`config.mk`:
```
export PLATFORM = ihp-sg13g2
export DESIGN_NAME = multi_sensor_decoder_flat
export DESIGN_NICKNAME = d
export VERILOG_FILES = /design/src/rtl/multi_sensor_decoder_if.sv /design/src/rtl/multi_sensor_decoder.sv /design/src/flat_wrapper.sv
export SDC_FILE = /design/constraint.sdc
export NUM_CORES = 1
export LEC_CHECK = 0
export BUFFER_PORTS_ARGS = -buffer_cell sg13g2_buf_2
export CORE_MARGIN = 20
export CORE_UTILIZATION = 53
export DETAILED_ROUTE_END_ITERATION = 8
export PLACE_DENSITY = 0.8
export SYNTH_ARGS = -nofsm -noshare
export SYNTH_HDL_FRONTEND = slang
export SYNTH_SLANG_ARGS = --single-unit
```
`constraint.sdc`:
```
create_clock -name clk -period 2.3 [get_ports clk]
set_input_delay 0.46 -clock clk [delete_from_list [all_inputs] [get_ports clk]]
set_output_delay 0.46 -clock clk [all_outputs]
set_load 0.01 [all_outputs]
```
`src/rtl/multi_sensor_decoder_if.sv`:
```
// multi_sensor_decoder_if
//   Bundles the client request/response handshake and the per-channel sensor
//   driver signals of multi_sensor_decoder.
//   master : client + sensor drivers (drive requests, frames, done/error)
//   slave  : the decoder itself
//   Signals:
//     request_valid/request/device_index  command strobe, byte, target channel
//     busy                                decoder not idle
//     response_valid/response/response_code  result strobe and payload
//     sensor_enable                       per-channel read request (one-hot or 0)
//     sensor_data                         channel i at [40i+39:40i]
//     sensor_done/sensor_error            per-channel frame complete / error
interface multi_sensor_decoder_if #(
  parameter int NUM_SENSORS = 2,
  parameter int IDX_WIDTH   = 5
);
  logic                       request_valid;
  logic [7:0]                 request;
  logic [IDX_WIDTH-1:0]       device_index;
  logic                       busy;
  logic                       response_valid;
  logic [7:0]                 response;
  logic [7:0]                 response_code;
  logic [NUM_SENSORS-1:0]     sensor_enable;
  logic [40*NUM_SENSORS-1:0]  sensor_data;
  logic [NUM_SENSORS-1:0]     sensor_done;
  logic [NUM_SENSORS-1:0]     sensor_error;

  modport master (
    output request_valid, request, device_index,
    output sensor_data, sensor_done, sensor_error,
    input  busy, response_valid, response, response_code, sensor_enable
  );

  modport slave (
    input  request_valid, request, device_index,
    input  sensor_data, sensor_done, sensor_error,
    output busy, response_valid, response, response_code, sensor_enable
  );
endinterface

```
`src/rtl/multi_sensor_decoder.sv`:
```
// multi_sensor_decoder
//   Command front end for up to NUM_SENSORS DHT11-class channels. Decodes a
//   one-byte command per channel, runs single reads with checksum validation
//   and a timeout, and keeps per-channel temperature/humidity monitoring modes
//   serviced by one shared poll timer.
//   Ports:
//     clk  : system clock, rising edge
//     rst  : asynchronous active-high reset
//     bus  : multi_sensor_decoder_if.slave (request/response + sensor signals)
//
//   state   | meaning
//   --------+-----------------------------------------------------------
//   IDLE    | wait for a command; otherwise start a pending poll read
//   DECODE  | classify latched command, update mode or launch a read
//   READ    | hold sensor_enable for the channel until done/error/timeout
//   RESPOND | one-cycle response_valid strobe
module multi_sensor_decoder #(
  parameter int NUM_SENSORS  = 2,
  parameter int IDX_WIDTH    = 5,
  parameter int POLL_PERIOD  = 100_000_000,
  parameter int READ_TIMEOUT = 50_000_000,
  parameter int CNT_WIDTH    = 27
) (
  input logic clk,
  input logic rst,
  multi_sensor_decoder_if.slave bus
);

  localparam logic [1:0] S_IDLE    = 2'd0;
  localparam logic [1:0] S_DECODE  = 2'd1;
  localparam logic [1:0] S_READ    = 2'd2;
  localparam logic [1:0] S_RESPOND = 2'd3;

  localparam logic [IDX_WIDTH:0]   NUM_S     = (IDX_WIDTH+1)'(NUM_SENSORS);
  localparam logic [CNT_WIDTH-1:0] POLL_LAST = CNT_WIDTH'(POLL_PERIOD - 1);
  localparam logic [CNT_WIDTH-1:0] TMO_LAST  = CNT_WIDTH'(READ_TIMEOUT - 1);
  localparam logic [CNT_WIDTH-1:0] CNT_ONE   = CNT_WIDTH'(1);

  logic [1:0]             state_q, state_d;
  logic [7:0]             cmd_q, cmd_d;
  logic [IDX_WIDTH-1:0]   ch_q, ch_d;
  logic                   poll_rd_q, poll_rd_d;
  logic [NUM_SENSORS-1:0] temp_q, temp_d;
  logic [NUM_SENSORS-1:0] hum_q, hum_d;
  logic [NUM_SENSORS-1:0] poll_mask_q, poll_mask_d;
  logic [CNT_WIDTH-1:0]   poll_cnt_q, poll_cnt_d;
  logic [CNT_WIDTH-1:0]   tmo_cnt_q, tmo_cnt_d;
  logic [7:0]             resp_q, resp_d;
  logic [7:0]             code_q, code_d;

  logic [NUM_SENSORS-1:0] sel_oh, on_mask, off_clr, rd_clr;
  logic [39:0]            frame;
  logic [7:0]             chk_sum;
  logic                   done_sel, err_sel, frame_ok, read_exit, in_range, tick;
  logic [IDX_WIDTH-1:0]   first_ch;

  // Channel select is one-hot; an out-of-range index shifts out to zero.
  assign sel_oh   = NUM_SENSORS'(1) << ch_q;
  assign in_range = {1'b0, ch_q} < NUM_S;
  assign on_mask  = temp_q | hum_q;
  assign done_sel = |(bus.sensor_done & sel_oh);
  assign err_sel  = |(bus.sensor_error & sel_oh);

  always_comb begin
    frame = '0;
    for (int i = 0; i < NUM_SENSORS; i++) begin
      if (sel_oh[i]) frame = bus.sensor_data[40*i +: 40];
    end
  end

  // Lowest pending channel wins: scan downward so the last hit is the lowest.
  always_comb begin
    first_ch = '0;
    for (int i = NUM_SENSORS - 1; i >= 0; i--) begin
      if (poll_mask_q[i]) first_ch = IDX_WIDTH'(i);
    end
  end

  assign chk_sum   = frame[39:32] + frame[31:24] + frame[23:16] + frame[15:8];
  assign frame_ok  = done_sel & ~err_sel & (chk_sum == frame[7:0]);
  assign read_exit = done_sel | err_sel | (tmo_cnt_q == TMO_LAST);

  always_comb begin
    poll_cnt_d = '0;
    tick       = 1'b0;
    if (on_mask != '0) begin
      if (poll_cnt_q == POLL_LAST) tick = 1'b1;
      else                         poll_cnt_d = poll_cnt_q + CNT_ONE;
    end
  end

  always_comb begin
    state_d   = state_q;
    cmd_d     = cmd_q;
    ch_d      = ch_q;
    poll_rd_d = poll_rd_q;
    temp_d    = temp_q;
    hum_d     = hum_q;
    resp_d    = resp_q;
    code_d    = code_q;
    off_clr   = '0;
    rd_clr    = '0;
    tmo_cnt_d = (state_q == S_READ) ? tmo_cnt_q + CNT_ONE : '0;

    case (state_q)
      S_IDLE: begin
        if (bus.request_valid) begin
          cmd_d     = bus.request;
          ch_d      = bus.device_index;
          poll_rd_d = 1'b0;
          state_d   = S_DECODE;
        end else if (poll_mask_q != '0) begin
          ch_d      = first_ch;
          poll_rd_d = 1'b1;
          state_d   = S_READ;
        end
      end
      S_DECODE: begin
        state_d = S_RESPOND;
        if (!in_range) begin
          code_d = 8'hED;
          resp_d = 8'hED;
        end else begin
          case (cmd_q)
            8'h00, 8'h01, 8'h02: state_d = S_READ;
            8'h03: begin
              temp_d = temp_q | sel_oh;
              hum_d  = hum_q & ~sel_oh;
              code_d = 8'h15;
              resp_d = 8'hCA;
            end
            8'h04: begin
              hum_d  = hum_q | sel_oh;
              temp_d = temp_q & ~sel_oh;
              code_d = 8'h16;
              resp_d = 8'hCA;
            end
            8'h05: begin
              code_d = 8'h17;
              resp_d = 8'hEA;
              if ((temp_q & sel_oh) != '0) begin
                temp_d  = temp_q & ~sel_oh;
                off_clr = sel_oh;
                resp_d  = 8'hCA;
              end
            end
            8'h06: begin
              code_d = 8'h18;
              resp_d = 8'hEA;
              if ((hum_q & sel_oh) != '0) begin
                hum_d   = hum_q & ~sel_oh;
                off_clr = sel_oh;
                resp_d  = 8'hCA;
              end
            end
            default: begin
              code_d = 8'hEC;
              resp_d = 8'hEC;
            end
          endcase
        end
      end
      S_READ: begin
        if (read_exit) begin
          state_d = S_RESPOND;
          if (poll_rd_q) begin
            rd_clr = sel_oh;
            if (!frame_ok) begin
              code_d = 8'hE1;
              resp_d = 8'(ch_q);
            end else if ((temp_q & sel_oh) != '0) begin
              code_d = 8'h13;
              resp_d = frame[23:16];
            end else begin
              code_d = 8'h14;
              resp_d = frame[39:32];
            end
          end else begin
            case (cmd_q)
              8'h00: begin
                code_d = 8'h10;
                resp_d = frame_ok ? 8'h11 : 8'h12;
              end
              8'h01: begin
                code_d = frame_ok ? 8'h13 : 8'hE1;
                resp_d = frame_ok ? frame[23:16] : 8'(ch_q);
              end
              default: begin
                code_d = frame_ok ? 8'h14 : 8'hE1;
                resp_d = frame_ok ? frame[39:32] : 8'(ch_q);
              end
            endcase
          end
        end
      end
      default: state_d = S_IDLE;
    endcase
  end

  // A poll read that completes on a tick is re-armed by the new round; a
  // channel being switched off never is.
  assign poll_mask_d = ((poll_mask_q & ~rd_clr) | (tick ? on_mask : '0)) & ~off_clr;

  always_ff @(posedge clk or posedge rst) begin
    if (rst) begin
      state_q     <= S_IDLE;
      cmd_q       <= '0;
      ch_q        <= '0;
      poll_rd_q   <= 1'b0;
      temp_q      <= '0;
      hum_q       <= '0;
      poll_mask_q <= '0;
      poll_cnt_q  <= '0;
      tmo_cnt_q   <= '0;
      resp_q      <= '0;
      code_q      <= '0;
    end else begin
      state_q     <= state_d;
      cmd_q       <= cmd_d;
      ch_q        <= ch_d;
      poll_rd_q   <= poll_rd_d;
      temp_q      <= temp_d;
      hum_q       <= hum_d;
      poll_mask_q <= poll_mask_d;
      poll_cnt_q  <= poll_cnt_d;
      tmo_cnt_q   <= tmo_cnt_d;
      resp_q      <= resp_d;
      code_q      <= code_d;
    end
  end

  assign bus.busy           = (state_q != S_IDLE);
  assign bus.response_valid = (state_q == S_RESPOND);
  assign bus.response       = resp_q;
  assign bus.response_code  = code_q;
  assign bus.sensor_enable  = (state_q == S_READ) ? sel_oh : '0;

endmodule

```
`src/flat_wrapper.sv`:
```
// flat-port wrapper written by rule: the top's interface ports become plain ports
module multi_sensor_decoder_flat 
#(
  parameter int NUM_SENSORS  = 2,
  parameter int IDX_WIDTH    = 5,
  parameter int POLL_PERIOD  = 100_000_000,
  parameter int READ_TIMEOUT = 50_000_000,
  parameter int CNT_WIDTH    = 27
)
  (clk, rst, bus_request_valid, bus_request, bus_device_index, bus_sensor_data, bus_sensor_done, bus_sensor_error, bus_busy, bus_response_valid, bus_response, bus_response_code, bus_sensor_enable);
  multi_sensor_decoder_if #(.NUM_SENSORS(NUM_SENSORS), .IDX_WIDTH(IDX_WIDTH)) bus_i ();
  input logic clk;
  input logic rst;
  input wire logic [$bits(bus_i.request_valid)-1:0] bus_request_valid;
  input wire logic [$bits(bus_i.request)-1:0] bus_request;
  input wire logic [$bits(bus_i.device_index)-1:0] bus_device_index;
  input wire logic [$bits(bus_i.sensor_data)-1:0] bus_sensor_data;
  input wire logic [$bits(bus_i.sensor_done)-1:0] bus_sensor_done;
  input wire logic [$bits(bus_i.sensor_error)-1:0] bus_sensor_error;
  output wire logic [$bits(bus_i.busy)-1:0] bus_busy;
  output wire logic [$bits(bus_i.response_valid)-1:0] bus_response_valid;
  output wire logic [$bits(bus_i.response)-1:0] bus_response;
  output wire logic [$bits(bus_i.response_code)-1:0] bus_response_code;
  output wire logic [$bits(bus_i.sensor_enable)-1:0] bus_sensor_enable;
  assign bus_i.request_valid = bus_request_valid;
  assign bus_i.request = bus_request;
  assign bus_i.device_index = bus_device_index;
  assign bus_i.sensor_data = bus_sensor_data;
  assign bus_i.sensor_done = bus_sensor_done;
  assign bus_i.sensor_error = bus_sensor_error;
  assign bus_busy = bus_i.busy;
  assign bus_response_valid = bus_i.response_valid;
  assign bus_response = bus_i.response;
  assign bus_response_code = bus_i.response_code;
  assign bus_sensor_enable = bus_i.sensor_enable;
  multi_sensor_decoder #(.NUM_SENSORS(NUM_SENSORS), .IDX_WIDTH(IDX_WIDTH), .POLL_PERIOD(POLL_PERIOD), .READ_TIMEOUT(READ_TIMEOUT), .CNT_WIDTH(CNT_WIDTH)) u_core (.clk(clk), .rst(rst), .bus(bus_i));
endmodule
```
Yosys cells after proc, flatten, opt, wreduce, memory -nomap -nowiden
Index checks and enable logic that the tools add are counted.

cells by class
  add/sub/neg operators = 5
  order comparisons = 1
  eq/ne operators = 17
  shifts and indexed selects = 1
  multiplexer cells = 56
  bitwise operators = 20
  reductions and logical operators = 21

operators with widths
  kind                                                                     count
  8-bit 2-to-1 mux                                                         13
  27-bit 2-to-1 mux                                                        3
  40-bit 2-to-1 mux                                                        2
  8-bit one-hot mux with 2 select lines                                    4
  27-bit by 1-bit adder with 27-bit output, second input constant          2
  8-bit one-hot mux with 5 select lines                                    1
  2-bit 2-to-1 mux                                                         16
  8-bit one-hot mux with 4 select lines                                    1
  27-bit by 26-bit equality test with 1-bit output, second input constant  1
  27-bit equality test, second input constant                              1
  8-bit adder                                                              3
  8-bit by 3-bit equality test with 1-bit output, second input constant    3
  2-bit one-hot mux with 3 select lines                                    3
  2-bit bitwise AND                                                        8
  8-bit by 2-bit equality test with 1-bit output, second input constant    2
  2-bit nonzero test                                                       7
  6-bit 2-to-1 mux                                                         2
  5-bit 2-to-1 mux                                                         2
  8-bit by 1-bit equality test with 1-bit output, second input constant    1
  8-bit equality test                                                      1
  8-bit logical NOT                                                        1
  2-bit bitwise OR                                                         4
  4-bit AND reduction                                                      2
  1-bit 2-to-1 mux                                                         7
  other kinds (19)                                                         31

storage, ports and cells
  register bits after elaboration = 92
  bits of input ports = 100
  output and inout port bits = 20
  word-level logic and storage cells = 132

Longest topological paths before layout
Gate-level depths: netlist (run 1).

  depth in word-level cells = 13
  mapped depth = 16
  mapped depth without buffers = 12

Worst setup path after synthesis (run 1)
OpenSTA, ideal clock, no wires.

  path type = input -> register
  start point = input bus_sensor_data[17]
  end point = register u_core.resp_q[1] (netlist: u_core.bus.response[1])
  library setup time = 127 ps
  arrival time = 2347 ps
  data required time = 2173 ps
  slack = -174 ps
  stages on the path = 15
  path buffers = 3
  path through = mux2_1 -> buf_2 -> or2_1 -> a221oi_1 -> xnor2_1 -> o21ai_1 -> a22oi_1 -> a221oi_1 -> and4_1 -> buf_2 -> o21ai_1 -> a221oi_1 -> buf_8 -> nand4_1 -> a22oi_1

between the ends
  cells in the longest elaborated chain, start to end = 11
  elaborated cells between the ends (all ways) = 15
  classes of those cells = add/sub (2); eq/ne (1); mux (11); bitwise (1)

RTL lines
  item                                       line                         text
  start, declared                            flat_wrapper.sv:17           input wire logic [$bits(bus_i.sensor_data)-1:0] bus_sensor_data;
  40-bit 2-to-1 mux (*) (2 in series)        multi_sensor_decoder.sv:67   if (sel_oh[i]) frame = bus.sensor_data[40*i +: 40];
  8-bit adder (2 in series)                  multi_sensor_decoder.sv:79   assign chk_sum = frame[39:32] + frame[31:24] + frame[23:16] + frame[15:8];
  8-bit equality test                        multi_sensor_decoder.sv:80   assign frame_ok = done_sel & ~err_sel & (chk_sum == frame[7:0]);
  1-bit bitwise AND                          multi_sensor_decoder.sv:80
  8-bit 2-to-1 mux (tied with other cells)   multi_sensor_decoder.sv:190  resp_d = frame_ok ? frame[39:32] : 8'(ch_q);
  8-bit one-hot mux with 2 select lines      multi_sensor_decoder.sv:179  case (cmd_q)
  8-bit 2-to-1 mux (*)                       multi_sensor_decoder.sv:166  if (poll_rd_q) begin
  8-bit 2-to-1 mux (*)                       multi_sensor_decoder.sv:164  if (read_exit) begin
  8-bit one-hot mux with 2 select lines (*)  multi_sensor_decoder.sv:105  case (state_q)
  end signal, assigned                       multi_sensor_decoder.sv:227  resp_q <= resp_d;
  end, declared                              multi_sensor_decoder.sv:48   logic [7:0] resp_q, resp_d;

Mark *: on every way between the ends. The rest lies on a longest branch, timed or not. The select of a mux whose other input is x is not followed.
A chain may end at the register's enable or synchronous reset.

Worst setup path after layout (run 1)
  start point = register u_core.ch_q[0]
  end point = register u_core.code_q[6] (netlist: u_core.bus.response_code[6])

between the ends
  cells in the longest elaborated chain, start to end = 13
  elaborated cells between the ends (all ways) = 28
  classes of those cells = add/sub (3); order compare (1); eq/ne (3); shift (1); mux (10); bitwise (7); reduce/logical (3)

RTL lines
  item                                         line                                                      text
  start, declared                              multi_sensor_decoder.sv:41                                logic [IDX_WIDTH-1:0] ch_q, ch_d;
  start signal, assigned                       multi_sensor_decoder.sv:220                               ch_q <= ch_d;
  1-bit by 5-bit left shift with 2-bit output  multi_sensor_decoder.sv:58                                assign sel_oh = NUM_SENSORS'(1) << ch_q;
  40-bit 2-to-1 mux (2 in series)              multi_sensor_decoder.sv:67
  8-bit adder (3 in series)                    multi_sensor_decoder.sv:79
  8-bit equality test                          multi_sensor_decoder.sv:80
  1-bit bitwise AND                            multi_sensor_decoder.sv:80
  8-bit 2-to-1 mux (on tied branches)          multi_sensor_decoder.sv:189, multi_sensor_decoder.sv:185
  8-bit one-hot mux with 2 select lines        multi_sensor_decoder.sv:179
  8-bit 2-to-1 mux                             multi_sensor_decoder.sv:166
  8-bit 2-to-1 mux                             multi_sensor_decoder.sv:164
  8-bit one-hot mux with 2 select lines        multi_sensor_decoder.sv:105
  end signal, assigned                         multi_sensor_decoder.sv:228                               code_q <= code_d;
  end, declared                                multi_sensor_decoder.sv:49                                logic [7:0] code_q, code_d;

Several ways; a longest one is shown, not always the timed one. The select of a mux whose other input is x is not followed.

==> results.py, run 1 <==
metrics = {
    "run_status": {
        "status": "finished, violations left",
        "violations": "fanout limit, setup timing",
    },
    "placed_design": {
        "io_buffers": 119,
        "place.gp.congestion": 0.600,
        "post-dp-hpwl_um": 22900,
    },
    "timing": {
        "grt_setup_unrepaired": "true",
        "skew_ns": 0.0208,
        "slew_headroom": 0.854,
        "fin_crit_ns": 2.42,
        "max_freq_ghz": 0.413,
        "drv_fanout": 1,
        "max_slew.worst_pin.slew_ns": 0.366,
        "setup_viol": 13,
        "fin_crit_sh": 1.05,
        "hold_ws_ns": 0.299,
        "slew_viol_final": 0,
        "finalHoldViolCount": 0,
        "setup_slack_ns": -0.120,
    },
    "power_and_ir_drop": {
        "ir_drop_mv": 11.7,
        "power.density_nw_per_um2": 535,
        "power_uw": 8630,
        "p_leak_uw": 0.549,
    },
    "synthesis": {
        "syn_nets": 990,
        "synth_compound_area_frac": 0.125,
        "synthMuxAreaShare": 0.0775,
        "ys_types": 35,
        "synth-seq-cells": 90,
        "synth_simple_gate_area_share": 0.274,
        "synth_comb_area_leader": "simple AND/OR/NAND/NOR gates",
        "synth_xor_xnor_area_share": 0.118,
        "syn_avg_cell_area_um2": 14.2,
        "syn_area_um2": 12700,
        "ys_seq_area_frac": 0.348,
        "ys_warn_count": 1,
        "syn_inst": 890,
    },
    "layout": {
        "area_growth_pct": 27.3,
        "fin_nets": 1320,
        "layout_commonest_cell": "buf_1",
        "diodes": 0,
        "final_cell_mix": "220 x buf_1, 130 x buf_2, 113 x nor2_1, 89 x dfrbpq_1, 82 x nand2_1",
        "drive_gt1_frac": 0.152,
    },
    "cts": {
        "cts_made_buffers": 17,
        "cts.sink_count": 90,
        "clockBufferDepth": 2,
        "hold_buffers": 0,
        "clock_latency_ns": 0.30,
        "cts_root_buffer": "buf_8",
        "cts-htree-levels": 4,
        "cts.reportedPaths.clkPinSlew_ns": 0.03,
        "cts_tree": "built",
    },
    "floorplanning": {
        "die_area_um2": 37900,
        "start_util": 0.544,
        "rows": 40,
        "dieHeight_um": 195,
        "die_x_um": 195,
        "num_tap_cells": 0,
        "pin_count": 120,
        "core_um2": 23300,
    },
    "drt": {
        "routed_wl_um": 28800,
        "first_iter_violations": 397,
        "viasPerCell": 6.05,
        "drc": 0,
        "wl_per_cell_um": 23.5,
        "postRouteAntennaNets": 0,
        "drt-pass1-iter-count": 4,
        "via_count": 7409,
    },
    "global_route": {
        "grt_pass1_wl_um": 45100,
        "grt_pass1_vias": 7140,
        "antenna_found_initial": 0,
        "grt_util_all_layers": 0.0990,
        "grt.overflow.total": 0,
        "grt_max_degree": 17,
    },
    "critical_path": {
        "start_kind": "flop",
        "crit_arrival_ns": 2.61,
        "cp.required_ns": 2.49,
        "critical_path.max_fanout": 8,
        "rr_endpoint": "u_core.bus.response_code[6]",
        "r2r_start": "u_core.ch_q[0]",
        "end_kind": "flop",
        "rr_worst_depth": 18,
        "critPathKind": "flop to flop",
        "r2r_slack_ns": -0.12,
    },
    "min_path": {
        "whs_path_depth": 2,
        "hold_start": "u_core.bus.response[4]",
        "hp-class": "flop to flop",
        "worstHoldEndpoint": "u_core.bus.response[4]",
    },
    "run": {
        "drv_cap": 0,
    },
}
final cells by class:
type                            count  area, um2
Inverter                           35        196
Sequential cell                    90       4410
Fill cell                        1145       7170
Clock buffer                       17        749
Multi-Input combinational cell    710       7570
Timing Repair Buffer              366       3160
Clock inverter                      6       32.7
per-layer routing:
layer / wire (um) / GRT usage
Metal2: 15200 / 0.253
Metal3: 12400 / 0.154
Metal4: 1240 / 0.000930
Metal5: 2 / 0
flip-flops by register name, summed over array words and instances, names as in the netlist:
| name | cells |
|---|---|
| u_core.cmd_q | 8 |
| u_core.bus.response_code | 6 |
| u_core.poll_mask_q | 2 |
| u_core.tmo_cnt_q | 27 |
| u_core.ch_q | 5 |
| u_core.poll_rd_q | 1 |
| u_core.temp_q | 2 |
| u_core.poll_cnt_q | 27 |
| u_core.bus.response | 8 |
| u_core.hum_q | 2 |
| u_core.state_q | 2 |
worst max-delay path by stage:
stage | from | to | slack [ns] | depth (start not counted)
after floorplan | bus_sensor_data[17] | u_core.bus.response[1] | -0.17 | 15
after global placement | bus_sensor_data[57] | u_core.bus.response_code[1] | -0.22 | 15
after CTS | u_core.ch_q[0] | u_core.bus.response_code[1] | -0.08 | 18
after detailed placement | bus_sensor_data[17] | u_core.bus.response_code[1] | -0.33 | 16
after global routing | u_core.ch_q[0] | u_core.bus.response_code[1] | -0.28 | 16
final | u_core.ch_q[0] | u_core.bus.response_code[6] | -0.12 | 18
report_power, final:
group	switching [uW]	internal (uW)
Clock	485	1050
Sequential	181	2550
Combinational	2310	2050
per-stage QoR:
step	worst slack [ns]	util	setup TNS, ns	cells	instance area, um2
after global placement	-0.218	0.645	-2.33	1180	15000
after detailed placement	-0.330	0.645	-3.66	1181	15000
after global routing	-0.279	0.692	-3.02	1224	16100
after floorplan	-0.173	-	-1.63	890	12700
final	-0.120	0.692	-1.04	1224	16100
after CTS	-0.0804	0.686	-0.497	1216	16000
cells by family (layout without fill, tap and decap cells):
group,Yosys count,after routing
compound gates,156,156
xor+xnor,103,103
buf+inv,90,424
flops,90,90
mux,54,54
simple gates,397,397
cells in the mapped netlist:
cell type  number  area (um2)
a21oi_2         2        29.0
or3_1           5        63.5
nor3_2          1        16.3
and4_1          7         102
nand3b_1        6        76.2
xor2_1         41         595
a21o_1         10         127
dfrbpq_1       90        4410
or4_1           4        58.1
and2_1         23         209
nand2b_1        8        72.6
nor4_2          2        43.5
nor4_1         16         174
nand3_1        40         363
nor2b_1        18         163
nand4_1        22         240
nor2_2          4        43.5
o21ai_1        54         490
and3_1          7        88.9
or2_1          16         145
a22oi_1        16         174
xnor2_1        62         900
nand2_1        85         617
mux2_1         53         962
mux2_2          1        20.0
nor2_1        115         835
inv_2           1        7.26
inv_1          34         185
buf_1          41         298
nor3_1         18         163
buf_2           9        81.6
buf_16          2        90.7
buf_8           3        70.8
a21oi_1        58         526
a221oi_1       16         232
what timing repair did:
item                                    4_1_cts  5_1_grt
endpoints found under the hold margin         0        0
setup buffers                                12        8
resized for setup                             8       15
endpoints found under the setup margin       13       16
pin swaps                                    13       17
cloned                                        0        0
critical path: stages, from the launching register on:
cell	delay [ns]
dfrbpq_2	0.23
buf_8	0.11
buf_8	0.08
buf_8	0.07
and2_1	0.08
a21oi_2	0.10
a21oi_1	0.07
buf_1	0.11
o21ai_1	0.16
nand4_1	0.18
a221oi_1	0.17
a221oi_1	0.09
and4_1	0.13
or3_1	0.15
a221oi_1	0.15
buf_4	0.16
buf_1	0.08
o21ai_1	0.08
a21o_1	0.12
No activity file was read; power rests on OpenSTA's default activity.
==> run 2: changes to the inputs <==
CELL_PAD_IN_SITES_DETAIL_PLACEMENT = 2   (was not set)
CELL_PAD_IN_SITES_GLOBAL_PLACEMENT = 2   (was not set)
CORE_UTILIZATION = 34   (was 53)
==> run 2 against run 1 <==
Net effect:
- the flow still finishes with violations (fanout limit, setup timing)
- non-clock buffer count shrank 12
- sequential share of layout area grew 0.34 points
- first-iteration DRC count shrank 2.0%
- largest power group unchanged
- flip-flop and latch count is the same
- via count shrank 0.50%
- clock skew shrank 0.0096 ns
- clock power is essentially flat
- combinational power grew 0.9%
- global-route usage shrank 1.3 points
- final area shrank 1.2%
- largest cell class unchanged
- highest routed layer is now Metal4
- total power grew 0.51%
- register-to-register slack lost 0.19 ns
==> results.py, run 2 (same netlist as run 1, synthesis figures left out) <==
metrics = {
    "drt": {
        "first_iter_violations": 389,
        "viasPerCell": 6.08,
        "routed_wl_um": 36000,
        "via_count": 7372,
        "wl_per_cell_um": 29.7,
        "drc": 0,
        "postRouteAntennaNets": 0,
        "drt-pass1-iter-count": 4,
    },
    "run": {
        "drv_cap": 0,
    },
    "floorplanning": {
        "dieHeight_um": 233,
        "die_area_um2": 54300,
        "num_tap_cells": 0,
        "pin_count": 120,
        "core_um2": 36400,
        "die_x_um": 233,
        "start_util": 0.348,
        "rows": 50,
    },
    "min_path": {
        "hold_start": "u_core.bus.response[5]",
        "whs_path_depth": 2,
        "worstHoldEndpoint": "u_core.bus.response[5]",
        "hp-class": "flop to flop",
    },
    "timing": {
        "slew_viol_final": 0,
        "fin_crit_sh": 1.13,
        "finalHoldViolCount": 0,
        "setup_viol": 13,
        "skew_ns": 0.0112,
        "slew_headroom": 0.867,
        "max_slew.worst_pin.slew_ns": 0.335,
        "hold_ws_ns": 0.288,
        "fin_crit_ns": 2.61,
        "setup_slack_ns": -0.305,
        "max_freq_ghz": 0.384,
        "grt_setup_unrepaired": "true",
        "drv_fanout": 1,
    },
    "critical_path": {
        "critical_path.max_fanout": 8,
        "rr_endpoint": "u_core.bus.response[1]",
        "rr_worst_depth": 18,
        "critPathKind": "flop to flop",
        "cp.required_ns": 2.48,
        "r2r_start": "u_core.ch_q[0]",
        "start_kind": "flop",
        "r2r_slack_ns": -0.31,
        "crit_arrival_ns": 2.78,
        "end_kind": "flop",
    },
    "global_route": {
        "grt_pass1_vias": 7844,
        "grt_util_all_layers": 0.0861,
        "grt_max_degree": 17,
        "grt_pass1_wl_um": 54900,
        "grt.overflow.total": 0,
        "antenna_found_initial": 0,
    },
    "layout": {
        "instances_no_fill": 1212,
        "multiInputGateArea_um2": 7570,
        "fill_cells": 2557,
        "fin_area_um2": 15900,
        "layout_commonest_cell": "buf_1",
        "reg_top3": "u_core.poll_cnt_q (27), u_core.tmo_cnt_q (27)",
        "fin_nets": 1308,
        "final_cell_mix": "202 x buf_1, 140 x buf_2, 113 x nor2_1, 89 x dfrbpq_1, 84 x nand2_1",
        "diodes": 0,
        "area_growth_pct": 25.7,
        "seqCellArea_um2": 4410,
        "drive_gt1_frac": 0.158,
    },
    "placed_design": {
        "io_buffers": 119,
        "placed_cells": 1173,
        "placed_area_um2": 14900,
        "pre_cts_slack_ns": -0.451,
        "post-dp-hpwl_um": 29000,
        "place.gp.congestion": 0.552,
    },
    "cts": {
        "clock_latency_ns": 0.30,
        "clockBufferDepth": 2,
        "cts.sink_count": 90,
        "cts_root_buffer": "buf_8",
        "cts_made_buffers": 17,
        "hold_buffers": 0,
        "cts_tree": "built",
        "cts-htree-levels": 4,
        "cts.reportedPaths.clkPinSlew_ns": 0.03,
    },
    "run_status": {
        "violations": "fanout limit, setup timing",
        "status": "finished, violations left",
    },
    "power_and_ir_drop": {
        "power_uw": 8680,
        "ir_drop_mv": 8.71,
        "power.internal_uw": 5520,
        "p_switching_uw": 3150,
        "pwr-share-seq": 0.313,
        "switching_share": 0.363,
        "p_leak_uw": 1.32,
        "power.density_nw_per_um2": 545,
        "combPwrFrac": 0.508,
        "clockPowerShare": 0.179,
    },
}
## run 2: cell types whose count changed in the layout (fill, tap and decap cells not counted), sizes merged
cell and delta:
buf -12
## run 2: cell type report
class                   instances  area share
flip-flops and latches         90       0.277
inverters                      35      0.0123
clock inverters                 6     0.00205
repair buffers                354       0.186
multi-input cells             710       0.475
clock buffers                  17      0.0470
## run 2: worst max-delay path by stage
stage	from	end	cells after the start	slack, ns
2_1_floorplan	bus_sensor_data[17]	u_core.bus.response[1]	15	-0.17
3_3_place_gp	bus_sensor_data[9]	u_core.bus.response_code[6]	16	-0.35
3_5_place_dp	bus_sensor_data[57]	u_core.bus.response_code[1]	16	-0.45
4_1_cts	u_core.ch_q[0]	u_core.bus.response_code[1]	17	-0.23
5_1_grt	u_core.ch_q[0]	u_core.bus.response_code[1]	17	-0.47
6_report	u_core.ch_q[0]	u_core.bus.response[1]	18	-0.31
## run 2: power by group through the flow
| stage | Sequential (uW) | Clock [uW] | Combinational, uW |
|---|---|---|---|
| after global routing | 2740 | 1630 | 4870 |
| after CTS | 2710 | 1560 | 4350 |
| after floorplan | 2680 | 0 | 2710 |
| after global placement | 2720 | 0 | 4140 |
| final | 2720 | 1550 | 4410 |
| after detailed placement | 2730 | 0 | 4290 |
## run 2: stage by stage
| stage | util | setup TNS [ns] |
|---|---|---|
| after floorplan | - | -1.63 |
| after global placement | 0.411 | -4.20 |
| after CTS | 0.434 | -2.50 |
| final | 0.438 | -3.21 |
| after global routing | 0.438 | -5.48 |
| after detailed placement | 0.411 | -5.35 |
## run 2: routing by layer
metal | routed length (um) | global-route usage | vias to the layer above
Metal5 | 0 | 0 | -
Metal4 | 677 | 0.000562 | 0
Metal1 | - | - | 3777
Metal3 | 14300 | 0.123 | 106
Metal2 | 21000 | 0.233 | 3489
## run 2: critical path, cell delays in order (launching register included)
cell	delay, ns
dfrbpq_2	0.20
buf_16	0.09
mux2_2	0.20
or2_1	0.12
a221oi_1	0.16
buf_2	0.14
xnor2_1	0.10
o21ai_1	0.15
a22oi_1	0.10
a221oi_1	0.15
buf_2	0.13
and4_1	0.19
o21ai_1	0.07
a221oi_1	0.18
buf_2	0.15
buf_8	0.09
buf_1	0.07
nand4_1	0.10
a22oi_1	0.09
## run 2: what timing repair did
action	4_1_cts	5_1_grt
pin swaps	9	17
gates resized for setup	5	10
endpoints found under the setup margin	13	20
cloned	0	0
setup buffers	5	11
==> run 3: changes to the inputs <==
MAX_ROUTING_LAYER = Metal4   (was not set)
==> run 3 against run 2 <==
Net effect:
- highest routed layer unchanged
- sequential power about the same
- largest power group unchanged
- worst hold slack better by 0.0014 ns
- non-clock buffer count unchanged
- final cell count unchanged
- first-iteration DRC count down 2.8%
- clock skew about the same
- clock-buffer cell count unchanged
- via count down 0.19%
- register-to-register slack better by 0.02 ns
- core utilization unchanged
- die area unchanged
- combinational power about the same
- the flow still finishes with violations (fanout limit, setup timing)
==> results.py, run 3 (same netlist as run 1, synthesis figures left out) <==
metrics = {
    "global_route": {
        "grt_pass1_wl_um": 55000,
        "grt.overflow.total": 0,
        "grt-busiest-layer": "Metal2",
        "grt_pass1_vias": 7905,
        "grt_max_degree": 17,
        "use_metal2": 0.232,
        "grt_util_all_layers": 0.119,
        "antenna_found_initial": 0,
        "metal3_usage": 0.123,
        "use_metal4": 0.00120,
    },
    "timing": {
        "grt_setup_unrepaired": "true",
        "fin_crit_sh": 1.13,
        "max_slew.worst_pin.slew_ns": 0.336,
        "max_freq_ghz": 0.386,
        "setup_tns_ns": -3.00,
        "finalHoldViolCount": 0,
        "setup_slack_ns": -0.289,
        "setup_viol": 13,
        "skew_ns": 0.0114,
        "slew_viol_final": 0,
        "drv_fanout": 1,
        "slew_headroom": 0.866,
        "fin_crit_ns": 2.59,
    },
    "drt": {
        "wl_per_cell_um": 29.7,
        "postRouteAntennaNets": 0,
        "via_count": 7358,
        "viasPerCell": 6.07,
        "drt-pass1-iter-count": 4,
        "drc": 0,
        "first_iter_violations": 378,
        "routed_wl_um": 36000,
    },
    "cts": {
        "hold_buffers": 0,
        "clockBufferDepth": 2,
        "clock_latency_ns": 0.30,
        "cts.sink_count": 90,
        "cts_tree": "built",
        "cts_root_buffer": "buf_8",
        "cts.reportedPaths.clkPinSlew_ns": 0.03,
        "cts-htree-levels": 4,
        "cts_made_buffers": 17,
    },
    "layout": {
        "drive_gt1_frac": 0.158,
        "fill_cells": 2557,
        "fin_nets": 1308,
        "layout_commonest_cell": "buf_1",
        "final_cell_mix": "202 x buf_1, 140 x buf_2, 113 x nor2_1, 89 x dfrbpq_1, 84 x nand2_1",
        "diodes": 0,
        "reg_top3": "u_core.poll_cnt_q (27), u_core.tmo_cnt_q (27)",
        "fin_area_um2": 15900,
        "finish.utilization": 0.438,
        "area_growth_pct": 25.7,
    },
    "power_and_ir_drop": {
        "pwr-share-seq": 0.313,
        "combPwrFrac": 0.508,
        "p_switching_uw": 3140,
        "switching_share": 0.363,
        "power.internal_uw": 5520,
        "power.density_nw_per_um2": 544,
        "p_leak_uw": 1.32,
        "clockPowerShare": 0.179,
        "ir_drop_mv": 8.97,
    },
    "critical_path": {
        "critPathKind": "flop to flop",
        "slowest_delay_ns": 0.20,
        "crit_arrival_ns": 2.77,
        "cp_slowest_cell": "dfrbpq_2",
        "end_kind": "flop",
        "worstPathCellList": "buf_16 > mux2_2 > or2_1 > a221oi_1 > buf_2 > xnor2_1 > o21ai_1 > a22oi_1 > a221oi_1 > buf_2 > and4_1 > o21ai_1 > a221oi_1 > buf_2 > buf_8 > buf_1 > nand4_1 > a22oi_1",
        "start_kind": "flop",
        "cp.required_ns": 2.48,
        "critical_path.max_fanout": 8,
    },
    "run_status": {
        "violations": "fanout limit, setup timing",
        "status": "finished, violations left",
    },
    "floorplanning": {
        "die_area_um2": 54300,
        "dieHeight_um": 233,
        "core_um2": 36400,
        "start_util": 0.348,
        "die_x_um": 233,
        "num_tap_cells": 0,
        "pin_count": 120,
        "rows": 50,
    },
    "min_path": {
        "hp-class": "flop to flop",
    },
    "placed_design": {
        "placed_area_um2": 14900,
        "io_buffers": 119,
        "post-dp-hpwl_um": 29000,
        "place.gp.congestion": 0.689,
    },
    "run": {
        "drv_cap": 0,
    },
}
run 3: power by group through the flow:
stage	logic, uW	registers, uW	clock network (uW)
floorplan	2710	2680	0
global placement	4140	2720	0
detailed placement	4290	2730	0
CTS	4350	2710	1560
global route	4870	2740	1630
finish	4400	2720	1550
run 3: path summary, 6_finish.rpt:
path	startpoint	to	slack, ns	depth (start not counted)
worst max-delay path	u_core.ch_q[0]	u_core.bus.response[1]	-0.29	18
min in group asynchronous	rst	u_core.tmo_cnt_q[3]	0.66	3
worst max register to register	u_core.ch_q[0]	u_core.bus.response[1]	-0.29	18
worst min register to register	u_core.bus.response[5]	u_core.bus.response[5]	0.29	2
worst min-delay path	u_core.bus.response[5]	u_core.bus.response[5]	0.29	2
max in group asynchronous	rst	u_core.bus.response[2]	1.21	4
run 3: metrics by stage:
step / std cells / power (uW) / hold slack, ns / setup slack [ns]
after floorplan: 890 / 5390 / 0.278 / -0.173
after global placement: 1173 / 6850 / 0.278 / -0.350
after detailed placement: 1173 / 7020 / 0.281 / -0.451
after CTS: 1201 / 8630 / 0.291 / -0.229
after global routing: 1212 / 9240 / 0.306 / -0.473
final: 1212 / 8670 / 0.289 / -0.289
run 3: layout make-up:
cell class,count,area [um2],share of cell area
multi-input combinational,710,7570,0.475
sequential,90,4410,0.277
timing repair buffer,354,2970,0.186
clock buffer,17,749,0.0470
inverter,35,196,0.0123
clock inverter,6,32.7,0.00205
run 3: worst max-delay path: cells and delay by family (launching register included):
family | cells | cell delay, ns
AND/OR/NAND/NOR | 3 | 0.41
multiplexers | 1 | 0.20
AO/OA/AOI/OAI | 7 | 0.91
buffers and inverters | 6 | 0.65
flip-flops | 1 | 0.20
XOR/XNOR | 1 | 0.11
run 3: what timing repair did:
action	in CTS	in global routing
endpoints found under the setup margin	13	20
gates cloned	0	0
gates resized for setup	5	10
setup buffers	5	11
pin swaps	9	17
run 3: routing by layer:
metal   wire, um  up-vias
Metal1         -     3779
Metal2     21000     3476
Metal4       721        0
Metal5         0        -
Metal3     14300      103
